This design was run with a modified .lib file in place of the original IHP SG13G2 PDK's. Gate delays, capacitances and power were changed (see the excerpt below), so these are not the results of the original IHP SG13G2. The PDK's .lef, .gds and wire RC files are unchanged.

===== src/rtl/score_collect.sv =====
// score_collect: gathers one rate/distortion score per mode for a macroblock
// decision. Beats must arrive in mode order 0..NUM_MODES-1. Out-of-order beats
// are dropped with a one-cycle err_order pulse. The full set is then held
// until the best-mode selector takes it.
module score_collect #(
  parameter int NUM_MODES   = 10,
  parameter int DISTO_SHIFT = 8
) (
  input  logic        clk,
  input  logic        rstn,
  input  logic        abort,
  input  logic        in_valid,
  output logic        in_ready,
  input  logic [3:0]  in_mode,
  input  logic [31:0] in_disto,
  input  logic [31:0] in_rate,
  input  logic [15:0] lambda,
  output logic [63:0] score0,
  output logic [63:0] score1,
  output logic [63:0] score2,
  output logic [63:0] score3,
  output logic [63:0] score4,
  output logic [63:0] score5,
  output logic [63:0] score6,
  output logic [63:0] score7,
  output logic [63:0] score8,
  output logic [63:0] score9,
  output logic        out_valid,
  input  logic        out_ready,
  output logic        err_order
);

  localparam logic [0:0] COLLECT = 1'b0;
  localparam logic [0:0] HOLD    = 1'b1;

  logic [0:0]                  state_q, state_d;
  logic [3:0]                  cnt_q, cnt_d;
  logic [15:0]                 lambda_q, lambda_d;
  logic                        err_order_q, err_order_d;
  logic [NUM_MODES-1:0][63:0]  score_q, score_d;

  logic        accept;
  logic        in_order;
  logic [15:0] lambda_sel;
  logic [47:0] prod;
  logic [63:0] disto_ext;
  logic [63:0] score_new;

  // Held in reset and during abort so the producer never sees a false accept.
  assign in_ready  = (state_q == COLLECT) && !abort && rstn;
  assign accept    = in_valid && in_ready;
  assign in_order  = (in_mode == cnt_q);
  assign out_valid = (state_q == HOLD);
  assign err_order = err_order_q;

  // Score datapath. Mode 0 uses the live lambda because lambda_q is only
  // loaded on that same edge. The sum is exact in 49 bits and zero-extended.
  always_comb begin
    lambda_sel = (cnt_q == 4'd0) ? lambda : lambda_q;
    prod       = {16'b0, in_rate} * {32'b0, lambda_sel};
    disto_ext  = {32'b0, in_disto} << DISTO_SHIFT;
    score_new  = {16'b0, prod} + disto_ext;
  end

  // Collection control. Abort wins over everything. In HOLD, inputs are blocked
  // until the set is taken.
  always_comb begin
    state_d     = state_q;
    cnt_d       = cnt_q;
    lambda_d    = lambda_q;
    score_d     = score_q;
    err_order_d = 1'b0;
    if (abort) begin
      state_d = COLLECT;
      cnt_d   = 4'd0;
    end else if (state_q == HOLD) begin
      if (out_ready) state_d = COLLECT;
    end else if (accept) begin
      if (in_order) begin
        for (int i = 0; i < NUM_MODES; i++)
          if (cnt_q == 4'(i)) score_d[i] = score_new;
        if (cnt_q == 4'd0) lambda_d = lambda;
        if (cnt_q == 4'(NUM_MODES - 1)) begin
          cnt_d   = 4'd0;
          state_d = HOLD;
        end else begin
          cnt_d = cnt_q + 4'd1;
        end
      end else begin
        err_order_d = 1'b1;
      end
    end
  end

  // State registers. Reset clears everything, including scores.
  always_ff @(posedge clk) begin
    if (!rstn) begin
      state_q     <= COLLECT;
      cnt_q       <= 4'd0;
      lambda_q    <= 16'd0;
      err_order_q <= 1'b0;
      score_q     <= '0;
    end else begin
      state_q     <= state_d;
      cnt_q       <= cnt_d;
      lambda_q    <= lambda_d;
      err_order_q <= err_order_d;
      score_q     <= score_d;
    end
  end

  assign score0 = score_q[0];
  assign score1 = score_q[1];
  assign score2 = score_q[2];
  assign score3 = score_q[3];
  assign score4 = score_q[4];
  assign score5 = score_q[5];
  assign score6 = score_q[6];
  assign score7 = score_q[7];
  assign score8 = score_q[8];
  assign score9 = score_q[9];

endmodule

===== config.mk =====
export PLATFORM = ihp-sg13g2
export DESIGN_NAME = score_collect
export DESIGN_NICKNAME = d
export VERILOG_FILES = /design/src/rtl/score_collect.sv
export SDC_FILE = /design/constraint.sdc
export NUM_CORES = 2
export LEC_CHECK = 0
export ABC_AREA = 0
export BUFFER_PORTS_ARGS = -buffer_cell sg13g2_buf_2
export CORE_MARGIN = 22
export CORE_UTILIZATION = 65
export CTS_CLUSTER_SIZE = 5
export DETAILED_ROUTE_END_ITERATION = 6
export LIB_FILES = /design/modified/sg13g2_stdcell_typ_1p20V_25C.lib
export PLACE_DENSITY_LB_ADDON = 0.08
export REMOVE_ABC_BUFFERS = 1
export SYNTH_ARGS = -nofsm -noshare
export SYNTH_HDL_FRONTEND = slang
export SYNTH_SLANG_ARGS = --single-unit

===== constraint.sdc =====
create_clock -name clk -period 10.45 [get_ports clk]
set_input_delay 1.045 -clock clk [delete_from_list [all_inputs] [get_ports clk]]
set_output_delay 1.045 -clock clk [all_outputs]
set_load 0.01 [all_outputs]

===== ihp-sg13g2_excerpts/config.mk =====
# Excerpt of ihp-sg13g2/config.mk
# The design's config.mk overrides what is set with ?=.
export DONT_USE_CELLS += \
sg13g2_lgcp_1 \
sg13g2_sighold \
sg13g2_slgcp_1 \
sg13g2_dfrbp_2
export CORE_MARGIN ?= 17.5
export PLACE_DENSITY ?= 0.65
export MIN_ROUTING_LAYER    ?= Metal2
export MAX_ROUTING_LAYER    ?= Metal5

===== ihp-sg13g2_excerpts/tech.lef =====
# Excerpt of ihp-sg13g2/lef/sg13g2_tech.lef
LAYER Metal1
  TYPE ROUTING ;
  DIRECTION HORIZONTAL ;
  PITCH 0.42 ;
  WIDTH 0.16 ;
END Metal1
LAYER Metal2
  TYPE ROUTING ;
  DIRECTION VERTICAL ;
  PITCH 0.48 ;
  WIDTH 0.20 ;
END Metal2
LAYER Metal3
  TYPE ROUTING ;
  DIRECTION HORIZONTAL ;
  PITCH 0.42 ;
  WIDTH 0.20 ;
END Metal3
LAYER Metal4
  TYPE ROUTING ;
  DIRECTION VERTICAL ;
  PITCH 0.48 ;
  WIDTH 0.20 ;
END Metal4
LAYER Metal5
  TYPE ROUTING ;
  DIRECTION HORIZONTAL ;
  PITCH 0.42 ;
  WIDTH 0.20 ;
END Metal5
# Excerpt of ihp-sg13g2/lef/sg13g2_stdcell.lef
SITE CoreSite
  CLASS CORE ;
  SIZE 0.48 BY 3.78 ;
END CoreSite

===== ihp-sg13g2_excerpts/setRC.tcl =====
# Excerpt of ihp-sg13g2/setRC.tcl
# kohm/um and pF/um, for estimates until the routed wires are extracted.
set_layer_rc -layer Metal2 -resistance 2.53519E-03 -capacitance 1.69121E-04
set_layer_rc -layer Metal3 -resistance 1.54329E-03 -capacitance 1.82832E-04
set_layer_rc -layer Metal4 -resistance 6.31424E-04 -capacitance 1.66454E-04
set_layer_rc -layer Metal5 -resistance 6.84051E-04 -capacitance 8.57431E-05
set_wire_rc -signal -resistance 2.07259E-03 -capacitance 1.73072E-04
set_wire_rc -clock -resistance 2.48603E-03 -capacitance 1.44812E-04

===== ihp-sg13g2_excerpts/modified/cells.lib =====
/* modified .lib (not the original values) */
/* An excerpt, not the whole library; the values are the modified ones that the flow read. It holds,
   for a selection of cell families, the type with the most instances after synthesis. It also
   covers part of the worst setup path after synthesis. Delay tables are given for some arcs of that
   path, cut to the rows and columns near its slews and loads. Of an arc's conditions, only those
   that set its delay on the path are kept. The other tables are samples, cut to their first index
   points. Everything else is left out. */
/* /design/modified/sg13g2_stdcell_typ_1p20V_25C.lib (modified) */
library (sg13g2_stdcell_typ_1p20V_25C) {
  delay_model : table_lookup;
  capacitive_load_unit (1,pf);
  leakage_power_unit : "1pW";
  time_unit : "1ns";
  voltage_unit : "1V";
  nom_voltage : 1.2;
  power_lut_template (POWER_7x7ds1) {
    variable_1 : input_transition_time;
    variable_2 : total_output_net_capacitance;
  }
  lu_table_template (TIMING_DELAY_7x7ds1) {
    variable_1 : input_net_transition;
    variable_2 : total_output_net_capacitance;
  }
  power_lut_template (passive_POWER_7x1ds1) {
    variable_1 : input_transition_time;
  }
  cell (sg13g2_a21oi_1) {
    area : 9.072;
    cell_leakage_power : 91.5816;
    pin (Y) {
      direction : "output";
      function : "!((A1*A2)+B1)";
    }
    pin (A1) {
      direction : "input";
      capacitance : 0.00370712;
    }
    pin (A2) {
      direction : "input";
      capacitance : 0.00375087;
    }
    pin (B1) {
      direction : "input";
      capacitance : 0.0035403;
    }
  }
  cell (sg13g2_a221oi_1) {
    area : 14.5152;
    pin (Y) {
      direction : "output";
      function : "!((A1*A2)+(B1*B2)+C1)";
      timing () {
        related_pin : "C1";
        timing_sense : negative_unate;
        timing_type : combinational;
        when : "(!A1 * !A2 * B1 * !B2)";
        cell_rise (TIMING_DELAY_7x7ds1) {
          index_1 ("0.0186, 0.0966, 0.174");
          index_2 ("0.001, 0.0234, 0.039");
          values ( \
            "0.0541435, 0.202818, 0.30411", \
            "0.0794177, 0.23156, 0.333296", \
            "0.0972699, 0.2601, 0.361732" \
          );
        }
      }
    }
    pin (A1) {
      direction : "input";
      capacitance : 0.00364886;
    }
    pin (A2) {
      direction : "input";
      capacitance : 0.00369304;
    }
    pin (B1) {
      direction : "input";
      capacitance : 0.00359717;
    }
    pin (B2) {
      direction : "input";
      capacitance : 0.00371533;
    }
    pin (C1) {
      direction : "input";
      capacitance : 0.00351276;
    }
  }
  cell (sg13g2_and2_1) {
    area : 9.072;
    cell_leakage_power : 191.278;
    pin (X) {
      direction : "output";
      function : "(A*B)";
      timing () {
        related_pin : "B";
        timing_sense : positive_unate;
        timing_type : combinational;
        cell_rise (TIMING_DELAY_7x7ds1) {
          index_1 ("0.0186, 0.0966, 0.174");
          index_2 ("0.001, 0.0234, 0.039");
          values ( \
            "0.061652, 0.121545, 0.159468", \
            "0.0885503, 0.14913, 0.187102", \
            "0.106888, 0.16851, 0.206532" \
          );
        }
      }
    }
    pin (A) {
      direction : "input";
      capacitance : 0.00254256;
    }
    pin (B) {
      direction : "input";
      capacitance : 0.00253612;
    }
  }
  cell (sg13g2_buf_1) {
    area : 7.2576;
    cell_leakage_power : 93.7694;
    pin (X) {
      direction : "output";
      function : "A";
    }
    pin (A) {
      direction : "input";
      capacitance : 0.00228602;
    }
  }
  cell (sg13g2_buf_2) {
    area : 9.072;
    pin (X) {
      direction : "output";
      function : "A";
      timing () {
        related_pin : "A";
        timing_sense : positive_unate;
        timing_type : combinational;
        cell_rise (TIMING_DELAY_7x7ds1) {
          index_1 ("0.0186, 0.0966");
          index_2 ("0.001, 0.0468");
          values ( \
            "0.0308376, 0.0694111", \
            "0.0514296, 0.0905977" \
          );
        }
      }
    }
    pin (A) {
      direction : "input";
      capacitance : 0.00264545;
    }
  }
  cell (sg13g2_dfrbpq_1) {
    area : 48.9888;
    cell_leakage_power : 684.091;
    pin (Q) {
      direction : "output";
      function : "IQ";
      timing () {
        related_pin : "CLK";
        timing_sense : non_unate;
        timing_type : rising_edge;
        cell_rise (TIMING_DELAY_7x7ds1) {
          index_1 ("0.0186, 0.0966");
          index_2 ("0.001, 0.0234, 0.039");
          values ( \
            "0.131302, 0.186107, 0.222492", \
            "0.162862, 0.21815, 0.254633" \
          );
        }
      }
    }
    pin (CLK) {
      direction : "input";
      capacitance : 0.00254811;
      internal_power () {
        rise_power (passive_POWER_7x1ds1) {
          index_1 ("0.0186, 0.0966, 0.174");
          values ( \
            "0.00729089, 0.00703593, 0.00705335" \
          );
        }
      }
    }
    pin (D) {
      direction : "input";
      capacitance : 0.00130605;
    }
    pin (RESET_B) {
      direction : "input";
      capacitance : 0.00467973;
    }
    ff (IQ,IQN) {
      clear : "RESET_B'";
      clocked_on : "CLK";
      next_state : "D";
    }
  }
  cell (sg13g2_inv_1) {
    area : 5.4432;
    cell_leakage_power : 67.4134;
    pin (Y) {
      direction : "output";
      function : "!(A)";
      timing () {
        related_pin : "A";
        timing_sense : negative_unate;
        timing_type : combinational;
        cell_rise (TIMING_DELAY_7x7ds1) {
          index_1 ("0.0186, 0.0966, 0.174");
          index_2 ("0.001, 0.0234, 0.039");
          values ( \
            "0.0164518, 0.0679175, 0.10251", \
            "0.0318667, 0.101903, 0.137874", \
            "0.0395674, 0.128824, 0.16899" \
          );
        }
      }
    }
    pin (A) {
      direction : "input";
      capacitance : 0.00298215;
    }
  }
  cell (sg13g2_mux2_1) {
    area : 18.144;
    cell_leakage_power : 275.9;
    pin (X) {
      direction : "output";
      function : "(!S*A0)+(S*A1)";
    }
    pin (A0) {
      direction : "input";
      capacitance : 0.00336447;
    }
    pin (A1) {
      direction : "input";
      capacitance : 0.00349038;
    }
    pin (S) {
      direction : "input";
      capacitance : 0.00611088;
    }
  }
  cell (sg13g2_mux4_1) {
    area : 38.1024;
    pin (X) {
      direction : "output";
      function : "(A0*(!S0*!S1))+(A1*(S0*!S1))+(A2*(!S0*S1))+(A3*(S0*S1))";
      timing () {
        related_pin : "S1";
        timing_sense : negative_unate;
        timing_type : combinational;
        when : "(A0 * !A2 * !S0)";
        cell_fall (TIMING_DELAY_7x7ds1) {
          index_1 ("0.0186, 0.0966, 0.174");
          index_2 ("0.001, 0.0234");
          values ( \
            "0.0978887, 0.17083", \
            "0.129002, 0.200799", \
            "0.148761, 0.220134" \
          );
        }
      }
    }
    pin (A0) {
      direction : "input";
      capacitance : 0.0033667;
    }
    pin (A1) {
      direction : "input";
      capacitance : 0.00333929;
    }
    pin (A2) {
      direction : "input";
      capacitance : 0.00336507;
    }
    pin (A3) {
      direction : "input";
      capacitance : 0.0034398;
    }
    pin (S0) {
      direction : "input";
      capacitance : 0.00998102;
    }
    pin (S1) {
      direction : "input";
      capacitance : 0.00607184;
    }
  }
  cell (sg13g2_nand2_1) {
    area : 7.2576;
    cell_leakage_power : 71.4961;
    pin (Y) {
      direction : "output";
      function : "!(A*B)";
      timing () {
        related_pin : "A";
        timing_sense : negative_unate;
        timing_type : combinational;
        cell_rise (TIMING_DELAY_7x7ds1) {
          index_1 ("0.0186, 0.0966");
          index_2 ("0.001, 0.0234");
          values ( \
            "0.0147667, 0.0564592", \
            "0.0284086, 0.0841834" \
          );
        }
      }
    }
    pin (A) {
      direction : "input";
      capacitance : 0.00279935;
    }
    pin (B) {
      direction : "input";
      capacitance : 0.00288878;
    }
  }
  cell (sg13g2_nor2_1) {
    area : 7.2576;
    cell_leakage_power : 82.0943;
    pin (Y) {
      direction : "output";
      function : "!(A+B)";
      internal_power () {
        related_pin : "B";
        rise_power (POWER_7x7ds1) {
          index_1 ("0.0186, 0.0966");
          index_2 ("0.001, 0.0234");
          values ( \
            "0.00122381, 0.00145271", \
            "0.0011781, 0.00131394" \
          );
        }
      }
    }
    pin (A) {
      direction : "input";
      capacitance : 0.00307109;
    }
    pin (B) {
      direction : "input";
      capacitance : 0.00294825;
    }
  }
  cell (sg13g2_nor4_2) {
    area : 21.7728;
    pin (Y) {
      direction : "output";
      function : "!(A+B+C+D)";
      timing () {
        related_pin : "B";
        timing_sense : negative_unate;
        timing_type : combinational;
        cell_rise (TIMING_DELAY_7x7ds1) {
          index_1 ("0.0186, 0.0966, 0.174");
          index_2 ("0.001, 0.0468");
          values ( \
            "0.0766094, 0.27447", \
            "0.0948758, 0.293694", \
            "0.106764, 0.308982" \
          );
        }
      }
    }
    pin (A) {
      direction : "input";
      capacitance : 0.00581647;
    }
    pin (B) {
      direction : "input";
      capacitance : 0.00577433;
    }
    pin (C) {
      direction : "input";
      capacitance : 0.00572878;
    }
    pin (D) {
      direction : "input";
      capacitance : 0.00558931;
    }
  }
  cell (sg13g2_o21ai_1) {
    area : 9.072;
    cell_leakage_power : 187.427;
    pin (Y) {
      direction : "output";
      function : "!((A1+A2)*B1)";
      timing () {
        related_pin : "A1";
        timing_sense : negative_unate;
        timing_type : combinational;
        cell_rise (TIMING_DELAY_7x7ds1) {
          index_1 ("0.0186, 0.0966");
          index_2 ("0.001, 0.0234");
          values ( \
            "0.0421101, 0.140885", \
            "0.0600694, 0.1613" \
          );
        }
      }
    }
    pin (A1) {
      direction : "input";
      capacitance : 0.00360756;
    }
    pin (A2) {
      direction : "input";
      capacitance : 0.00357444;
    }
    pin (B1) {
      direction : "input";
      capacitance : 0.0034343;
    }
  }
  cell (sg13g2_or2_1) {
    area : 9.072;
    cell_leakage_power : 121.789;
    pin (X) {
      direction : "output";
      function : "(A+B)";
    }
    pin (A) {
      direction : "input";
      capacitance : 0.00237;
    }
    pin (B) {
      direction : "input";
      capacitance : 0.00220524;
    }
  }
  cell (sg13g2_or2_2) {
    area : 10.8864;
    pin (X) {
      direction : "output";
      function : "(A+B)";
      timing () {
        related_pin : "B";
        timing_sense : positive_unate;
        timing_type : combinational;
        cell_rise (TIMING_DELAY_7x7ds1) {
          index_1 ("0.0186, 0.0966");
          index_2 ("0.001, 0.0468");
          values ( \
            "0.0463769, 0.099012", \
            "0.0756976, 0.129072" \
          );
        }
      }
    }
    pin (A) {
      direction : "input";
      capacitance : 0.00235785;
    }
    pin (B) {
      direction : "input";
      capacitance : 0.00219228;
    }
  }
  cell (sg13g2_tiehi) {
    area : 7.2576;
    cell_leakage_power : 48.7755;
    pin (L_HI) {
      direction : "output";
      function : "1";
    }
  }
  cell (sg13g2_xnor2_1) {
    area : 14.5152;
    cell_leakage_power : 249.302;
    pin (Y) {
      direction : "output";
      function : "!(A^B)";
      timing () {
        related_pin : "B";
        timing_sense : positive_unate;
        timing_type : combinational;
        when : "A";
        cell_fall (TIMING_DELAY_7x7ds1) {
          index_1 ("0.0186, 0.0966, 0.174");
          index_2 ("0.001, 0.0234");
          values ( \
            "0.0582713, 0.132184", \
            "0.084206, 0.160073", \
            "0.101046, 0.17785" \
          );
        }
      }
      timing () {
        related_pin : "B";
        timing_sense : non_unate;
        timing_type : combinational;
        cell_fall (TIMING_DELAY_7x7ds1) {
          index_1 ("0.0186, 0.0966, 0.174");
          index_2 ("0.001, 0.0234, 0.039");
          values ( \
            "0.0337926, 0.111008, 0.162874", \
            "0.0546998, 0.140589, 0.193146", \
            "0.0674915, 0.165792, 0.220789" \
          );
        }
      }
      internal_power () {
        related_pin : "B";
        rise_power (POWER_7x7ds1) {
          index_1 ("0.0186, 0.0966");
          index_2 ("0.001, 0.0234");
          values ( \
            "0.00668191, 0.00665414", \
            "0.00639867, 0.0065311" \
          );
        }
      }
    }
    pin (A) {
      direction : "input";
      capacitance : 0.00522826;
    }
    pin (B) {
      direction : "input";
      capacitance : 0.00473213;
    }
  }
}

Results with the modified .lib:
Word-level counts from Yosys, hierarchy flattened

Index checks and enable logic that the tools add are counted.

Bits in registers: 662
Logic and storage cells: 58

Equal/unequal tests: 10
Multipliers: 1
Add/subtract/negate cells: 2
Reduce and logical (&&, ||, !) cells: 19
Bitwise gates (word level): 4
Muxes and demuxes: 8

Operators by type and width:

| kind                | count |
|---|---|
| $reduce_and 5->1    | 10 |
| $add 48x40->49      | 1 |
| $mul 32x16->48      | 1 |
| $eq 4x3->1 const B  | 4 |
| $mux 16             | 1 |
| $eq 4x2->1 const B  | 2 |
| $eq 4x4->1 const B  | 2 |
| $mux 1              | 6 |
| $add 4x1->4 const B | 1 |
| $eq 4x1->1 const B  | 1 |
| $eq 4x4->1          | 1 |
| $logic_not 4->1     | 1 |
| $mux 4              | 1 |
| $not 1->1           | 4 |
| $reduce_and 4->1    | 1 |
| $reduce_or 4->1     | 1 |
| $logic_and 1x1->1   | 3 |
| $reduce_and 3->1    | 1 |
| $reduce_or 2->1     | 1 |
| $logic_not 1->1     | 1 |

Logic depth before layout (Yosys ltp)

Word-level depth: 6
Mapped depth: 40

Worst setup path after synthesis

Ideal clock, no wire load.

Path type: in2reg
From: in in_rate[2]
To: reg score_q (netlist bit score9[44])
Stages on the path: 32
Required time: 10353 ps
Data arrival time: 3986 ps
Library setup time: 97 ps
Slack: 6367 ps
Buffers on the path: 7
Cells stage by stage: buf_4 -> buf_4 -> buf_4 -> buf_2 -> buf_2 -> mux4_1 -> a221oi_1 -> xor2_1 -> a221oi_1 -> a22oi_1 -> xnor2_1 -> a21oi_1 -> buf_1 -> mux2_1 -> a21oi_1 -> nor2b_1 -> and3_2 -> nor2_1 -> xor2_1 -> nor4_1 -> a221oi_1 -> a21o_2 -> a221oi_1 -> a221oi_1 -> o21ai_1 -> a221oi_1 -> nor4_2 -> or2_2 -> xnor2_1 -> buf_8 -> o21ai_1 -> and2_1

Word-level cells in the longest chain between the ends: 2

Ends and longest elaborated chain:

| what                 | line | source |
|---|---|---|
| start, declared      | 16   | `input logic [31:0] in_rate,` |
| $mul 32x16->48       | 60   | `prod = {16'b0, in_rate} * {32'b0, lambda_sel};` |
| $add 48x40->49       | 62   | `score_new = {16'b0, prod} + disto_ext;` |
| end signal, assigned | 108  | `score_q <= score_d;` |
| end, declared        | 40   | `logic [NUM_MODES-1:0][63:0] score_q, score_d;` |

No other way between the ends.
A chain may end at the register's enable or synchronous reset.

Final worst setup path

From: reg cnt_q[0]
To: reg score_q (netlist bit score4[44])

Word-level cells in the longest chain between the ends: 4
Elaborated cells between the ends (all ways): 7

Ends and longest elaborated chain:

| what                   | line | source |
|---|---|---|
| start, declared        | 37   | `logic [3:0] cnt_q, cnt_d;` |
| start signal, assigned | 105  | `cnt_q <= cnt_d;` |
| $logic_not 4->1        | 59   | `lambda_sel = (cnt_q == 4'd0) ? lambda : lambda_q;` |
| $mux 16                | -    |  |
| $mul 32x16->48         | 60   |  |
| $add 48x40->49         | 62   |  |

Parallel ways exist; a longest one is shown, timed or not.

Use of the excerpt's cells after synthesis

Instances and area:

| cell             | count | total area (um2) |
|---|---|---|
| nor2_1           | 1074  | 7794.7 |
| nand2_1          | 994   | 7214.1 |
| buf_1            | 817   | 5929.5 |
| a21oi_1          | 667   | 6051.0 |
| xnor2_1          | 644   | 9347.8 |
| dfrbpq_1         | 512   | 25082.3 |
| o21ai_1          | 487   | 4418.1 |
| and2_1           | 335   | 3039.1 |
| mux2_1           | 237   | 4300.1 |
| a221oi_1         | 127   | 1843.4 |
| or2_1            | 118   | 1070.5 |
| inv_1            | 106   | 577.0 |
| buf_2            | 93    | 843.7 |
| mux4_1           | 4     | 152.4 |
| nor4_2           | 3     | 65.3 |
| or2_2            | 1     | 10.9 |
| tiehi            | 1     | 7.3 |
| other types (24) | 1289  | 15574.5 |
| total            | 7509  | 93321.5 |

Cell delays on the worst setup path before layout

Ideal clock, no wire load.

Path type: in2reg
Arrival at the input port: 1.0450 ns

Arcs:

| cell          | timing arc | transitions | input transition (ns) | load (pF) | arc delay (ns) |
|---|---|---|---|---|---|
| buf_4         | A->X       | rise->rise  | 0.0000                | 0.0249    | 0.0442 |
| buf_4         | A->X       | rise->rise  | 0.0227                | 0.0323    | 0.0542 |
| buf_4         | A->X       | rise->rise  | 0.0269                | 0.0358    | 0.0571 |
| buf_2         | A->X       | rise->rise  | 0.0288                | 0.0308    | 0.0587 |
| buf_2         | A->X       | rise->rise  | 0.0402                | 0.0341    | 0.0646 |
| mux4_1        | S1->X      | rise->fall  | 0.0438                | 0.0034    | 0.1158 |
| a221oi_1      | C1->Y      | fall->rise  | 0.0362                | 0.0107    | 0.1244 |
| xor2_1        | A->X       | rise->fall  | 0.1788                | 0.0034    | 0.0857 |
| a221oi_1      | C1->Y      | fall->rise  | 0.0482                | 0.0115    | 0.1340 |
| a22oi_1       | A2->Y      | rise->fall  | 0.1880                | 0.0047    | 0.1077 |
| xnor2_1       | B->Y       | fall->fall  | 0.0652                | 0.0089    | 0.1004 |
| a21oi_1       | A1->Y      | fall->rise  | 0.0638                | 0.0023    | 0.0621 |
| (+8 left out) | -          | -           | -                     | -         | - |
| a221oi_1      | A2->Y      | rise->fall  | 0.0921                | 0.0082    | 0.1068 |
| a21o_2        | A2->X      | fall->fall  | 0.0896                | 0.0061    | 0.1455 |
| a221oi_1      | B2->Y      | fall->rise  | 0.0317                | 0.0102    | 0.1726 |
| a221oi_1      | B2->Y      | rise->fall  | 0.1734                | 0.0088    | 0.1245 |
| o21ai_1       | A1->Y      | fall->rise  | 0.0923                | 0.0085    | 0.0928 |
| a221oi_1      | C1->Y      | rise->fall  | 0.0775                | 0.0088    | 0.0604 |
| nor4_2        | B->Y       | fall->rise  | 0.0977                | 0.0060    | 0.1168 |
| or2_2         | B->X       | rise->rise  | 0.0839                | 0.0078    | 0.0788 |
| xnor2_1       | B->Y       | rise->fall  | 0.0239                | 0.0085    | 0.0613 |
| buf_8         | A->X       | fall->fall  | 0.0605                | 0.0348    | 0.0523 |
| o21ai_1       | A1->Y      | fall->rise  | 0.0164                | 0.0026    | 0.0486 |
| and2_1        | B->X       | rise->rise  | 0.0429                | 0.0013    | 0.0708 |

Data arrival time: 3.9863 ns
Required time: 10.3533 ns
Slack: 6.3670 ns

Results with the modified .lib:
==> reports/metrics.csv <==
metric;value;unit
clock buffer depth;3;
first-pass GRT wire length;378.6;mm
antenna cells;0;
CP max FO;8;
failing checks;max-fanout violations;
slowest cell on the critical path;a221oi_1;
switching pwr;8.044;mW
Max-Cap Viols;0;
WP buf/inv;11;
GRT Util Overall;18.05;%
sequential power share;13.3;%
Hold WS;236.4;ps
Power Dens Cells;126.4;mW/mm²
num rows;100;
H-tree Lvls;4;
Min Clock Period, post-route;5527;ps
Post-Syn Instances;7509;
RSZ-0062 raised after global routing;false;
Fin Setup TNS;0;ps
Core ar.;0.1432;mm²
Warnings, synthesis;1;
Critical Path Sink Type;register;
relative slew slack;74.50;%
status;finished with violations;
post-synthesis sequential area ratio;26.88;%
total gr overflow;0;
Final Hold Fails;0;
Worst Max-Slew Pin Slew;639.3;ps
clock latency on the worst-skew pair;210;ps
Leakage;2749;nW
Post-CTS Setup Inserts;0;
ranking of synthesized cells by area;dfrbpq_1, xnor2_1, nor2_1;
Port Buffers;581;
Final setup viols;0;
root buf cell;buf_16;
HP Class;reg2reg;
# resized after CTS;0;
WL Metal2;124.5;mm
Final nets;8657;
largest net degree at the start of global routing;17;
synthesized flop and latch total;512;
Metal4 wire length;24.69;mm
Period Utilization, post-route;52.89;%
Largest stage delay, worst path;500;ps
commonest non-fill, non-tap cell in the layout;nor2_1;
syn avg cell area;12.43;µm²
Peak VDD IR;21.74;mV
Final Skew;46.37;ps
number of max-fanout violations in the final report;1;
via count;54984;
placed wire-length estimate;213.3;mm
CP arrival;5630;ps
vias in the first global route;50663;
IO Pins;732;
part of the power in the clock network;16.3;%
Layout area overhead;13.58;%
CTS sink count;512;
Unique masters post-synth;41;
Worst path most repeated cell;buf_1;
Max Freq;0.1809;GHz
combinational power share;70.5;%
tap cells;0;
synthesized cell area;0.09333;mm²
Util after Layout;74.04;%
number of routed nets with antenna violations;0;
Post-route DRC;0;
most frequent cells in the layout;nor2_1, nand2_1, a21oi_1;
die area;0.1789;mm²
area leader, netlist;dfrbpq_1;
max-slew violations;0;
required time of the critical path;10550;ps
CTS Hold Bufs;0;
Chip Width;422.9;µm
GPL Wtd Cong;0.6060;
total power;13.40;mW
initial antenna violation count;0;
Top Family by Delay on Critical Path;compound AO/OA/AOI/OAI gates;
height of the die;422.9;µm
Initial Util;65.19;%
drt pass-1 iters;7;
clock-pin slew on the worst setup and hold paths;10;ps
CTS Buf Count;120;
TritonCTS clock tree;done;
Internal;5.350;mW
WL final;261.0;mm
Sw Share;60.04;%
drt initial violations;4412;
crit path kind;reg2reg;
routed length per placed instance;30.44;µm
share of cells above drive strength 1;8.640;%
Metal3 WL;110.3;mm
Startpoint Class;register;
post-synth top area share;26.88;%
drt via density;6.411;
## per-layer routing
layer | GRT usage (%) | share of wire [%]
Metal4 | 1.934 | 9.5
Metal5 | 0.1728 | 0.57
Metal2 | 44.30 | 48
Metal3 | 27.61 | 42
## power by group through the flow
stage                     clock (mW)  sequential [mW]  combinational, mW
after floorplan                    0             1.78               5.48
after global placement             0             1.78               9.15
after detailed placement           0             1.78               9.30
after CTS                       2.17             1.78               9.35
after global routing            2.25             1.78               10.3
final                           2.18             1.78               9.44
## cells in the mapped netlist (all sizes together)
| cell | count |
|---|---|
| and2 | 335 |
| or3 | 50 |
| or4 | 16 |
| o21ai | 487 |
| nor2 | 1074 |
| mux2 | 245 |
| a21oi | 676 |
| a221oi | 127 |
| inv | 106 |
| and4 | 22 |
| nor3 | 63 |
| mux4 | 4 |
| nor4 | 50 |
| xnor2 | 644 |
| a22oi | 153 |
| nand3b | 23 |
| xor2 | 232 |
| or2 | 119 |
| tiehi | 1 |
| nor2b | 72 |
| nand4 | 103 |
| and3 | 51 |
| a21o | 125 |
| nand2b | 106 |
| buf | 961 |
| nand2 | 996 |
| dfrbpq | 512 |
| nand3 | 155 |
| tielo | 1 |
## cell type report
type / count / area [µm²]
multi-input cells: 5928 / 59620
inverters: 106 / 577.0
repair buffers: 1238 / 10040
clock buffers: 130 / 5875
flip-flops and latches: 512 / 25080
fillers: 6974 / 37160
tie cells: 662 / 4805
## metrics by stage
step / instances / instance area [µm²] / setup slack, ps
2_1_floorplan: 7208 / 90080 / 673.3
3_3_place_gp: 8446 / 100100 / 5095
3_5_place_dp: 8446 / 100100 / 4993
4_1_cts: 8576 / 106000 / 4991
5_1_grt: 8576 / 106000 / 4563
6_report: 8576 / 106000 / 4923
## tightest hold or removal path: stages, from the launching register on
cell	delay, ps
dfrbpq_1	140
nand2_1	20
a21oi_1	40
## worst paths after layout
kind               from         end  slack (ps)  depth (start not counted)
min          score6[47]  score6[47]         240                          2
min reg2reg  score6[47]  score6[47]         240                          2
max            cnt_q[0]  score4[44]        4920                         36
max reg2reg    cnt_q[0]  score4[44]        4920                         36
## sequential cells by signal, indices dropped and copies added, names as in the netlist, 4 cells and up
signal and flops:
score1 49, lambda_q 16, score8 49, score6 49, cnt_q 4, score3 49, score9 49, score0 49
score5 49, score2 49, score4 49, score7 49
## cells by family after synthesis
logic type	after synthesis	share of synthesized area, %
AND/OR/NAND/NOR	3235	28.49
other	2	0.01555
AO/OA/AOI/OAI	1568	16.82
XOR/XNOR	876	13.63
buffers and inverters	1067	9.227
multiplexers	249	4.942
flip-flops	512	26.88
Note: power is estimated with default switching activity, not from simulation.
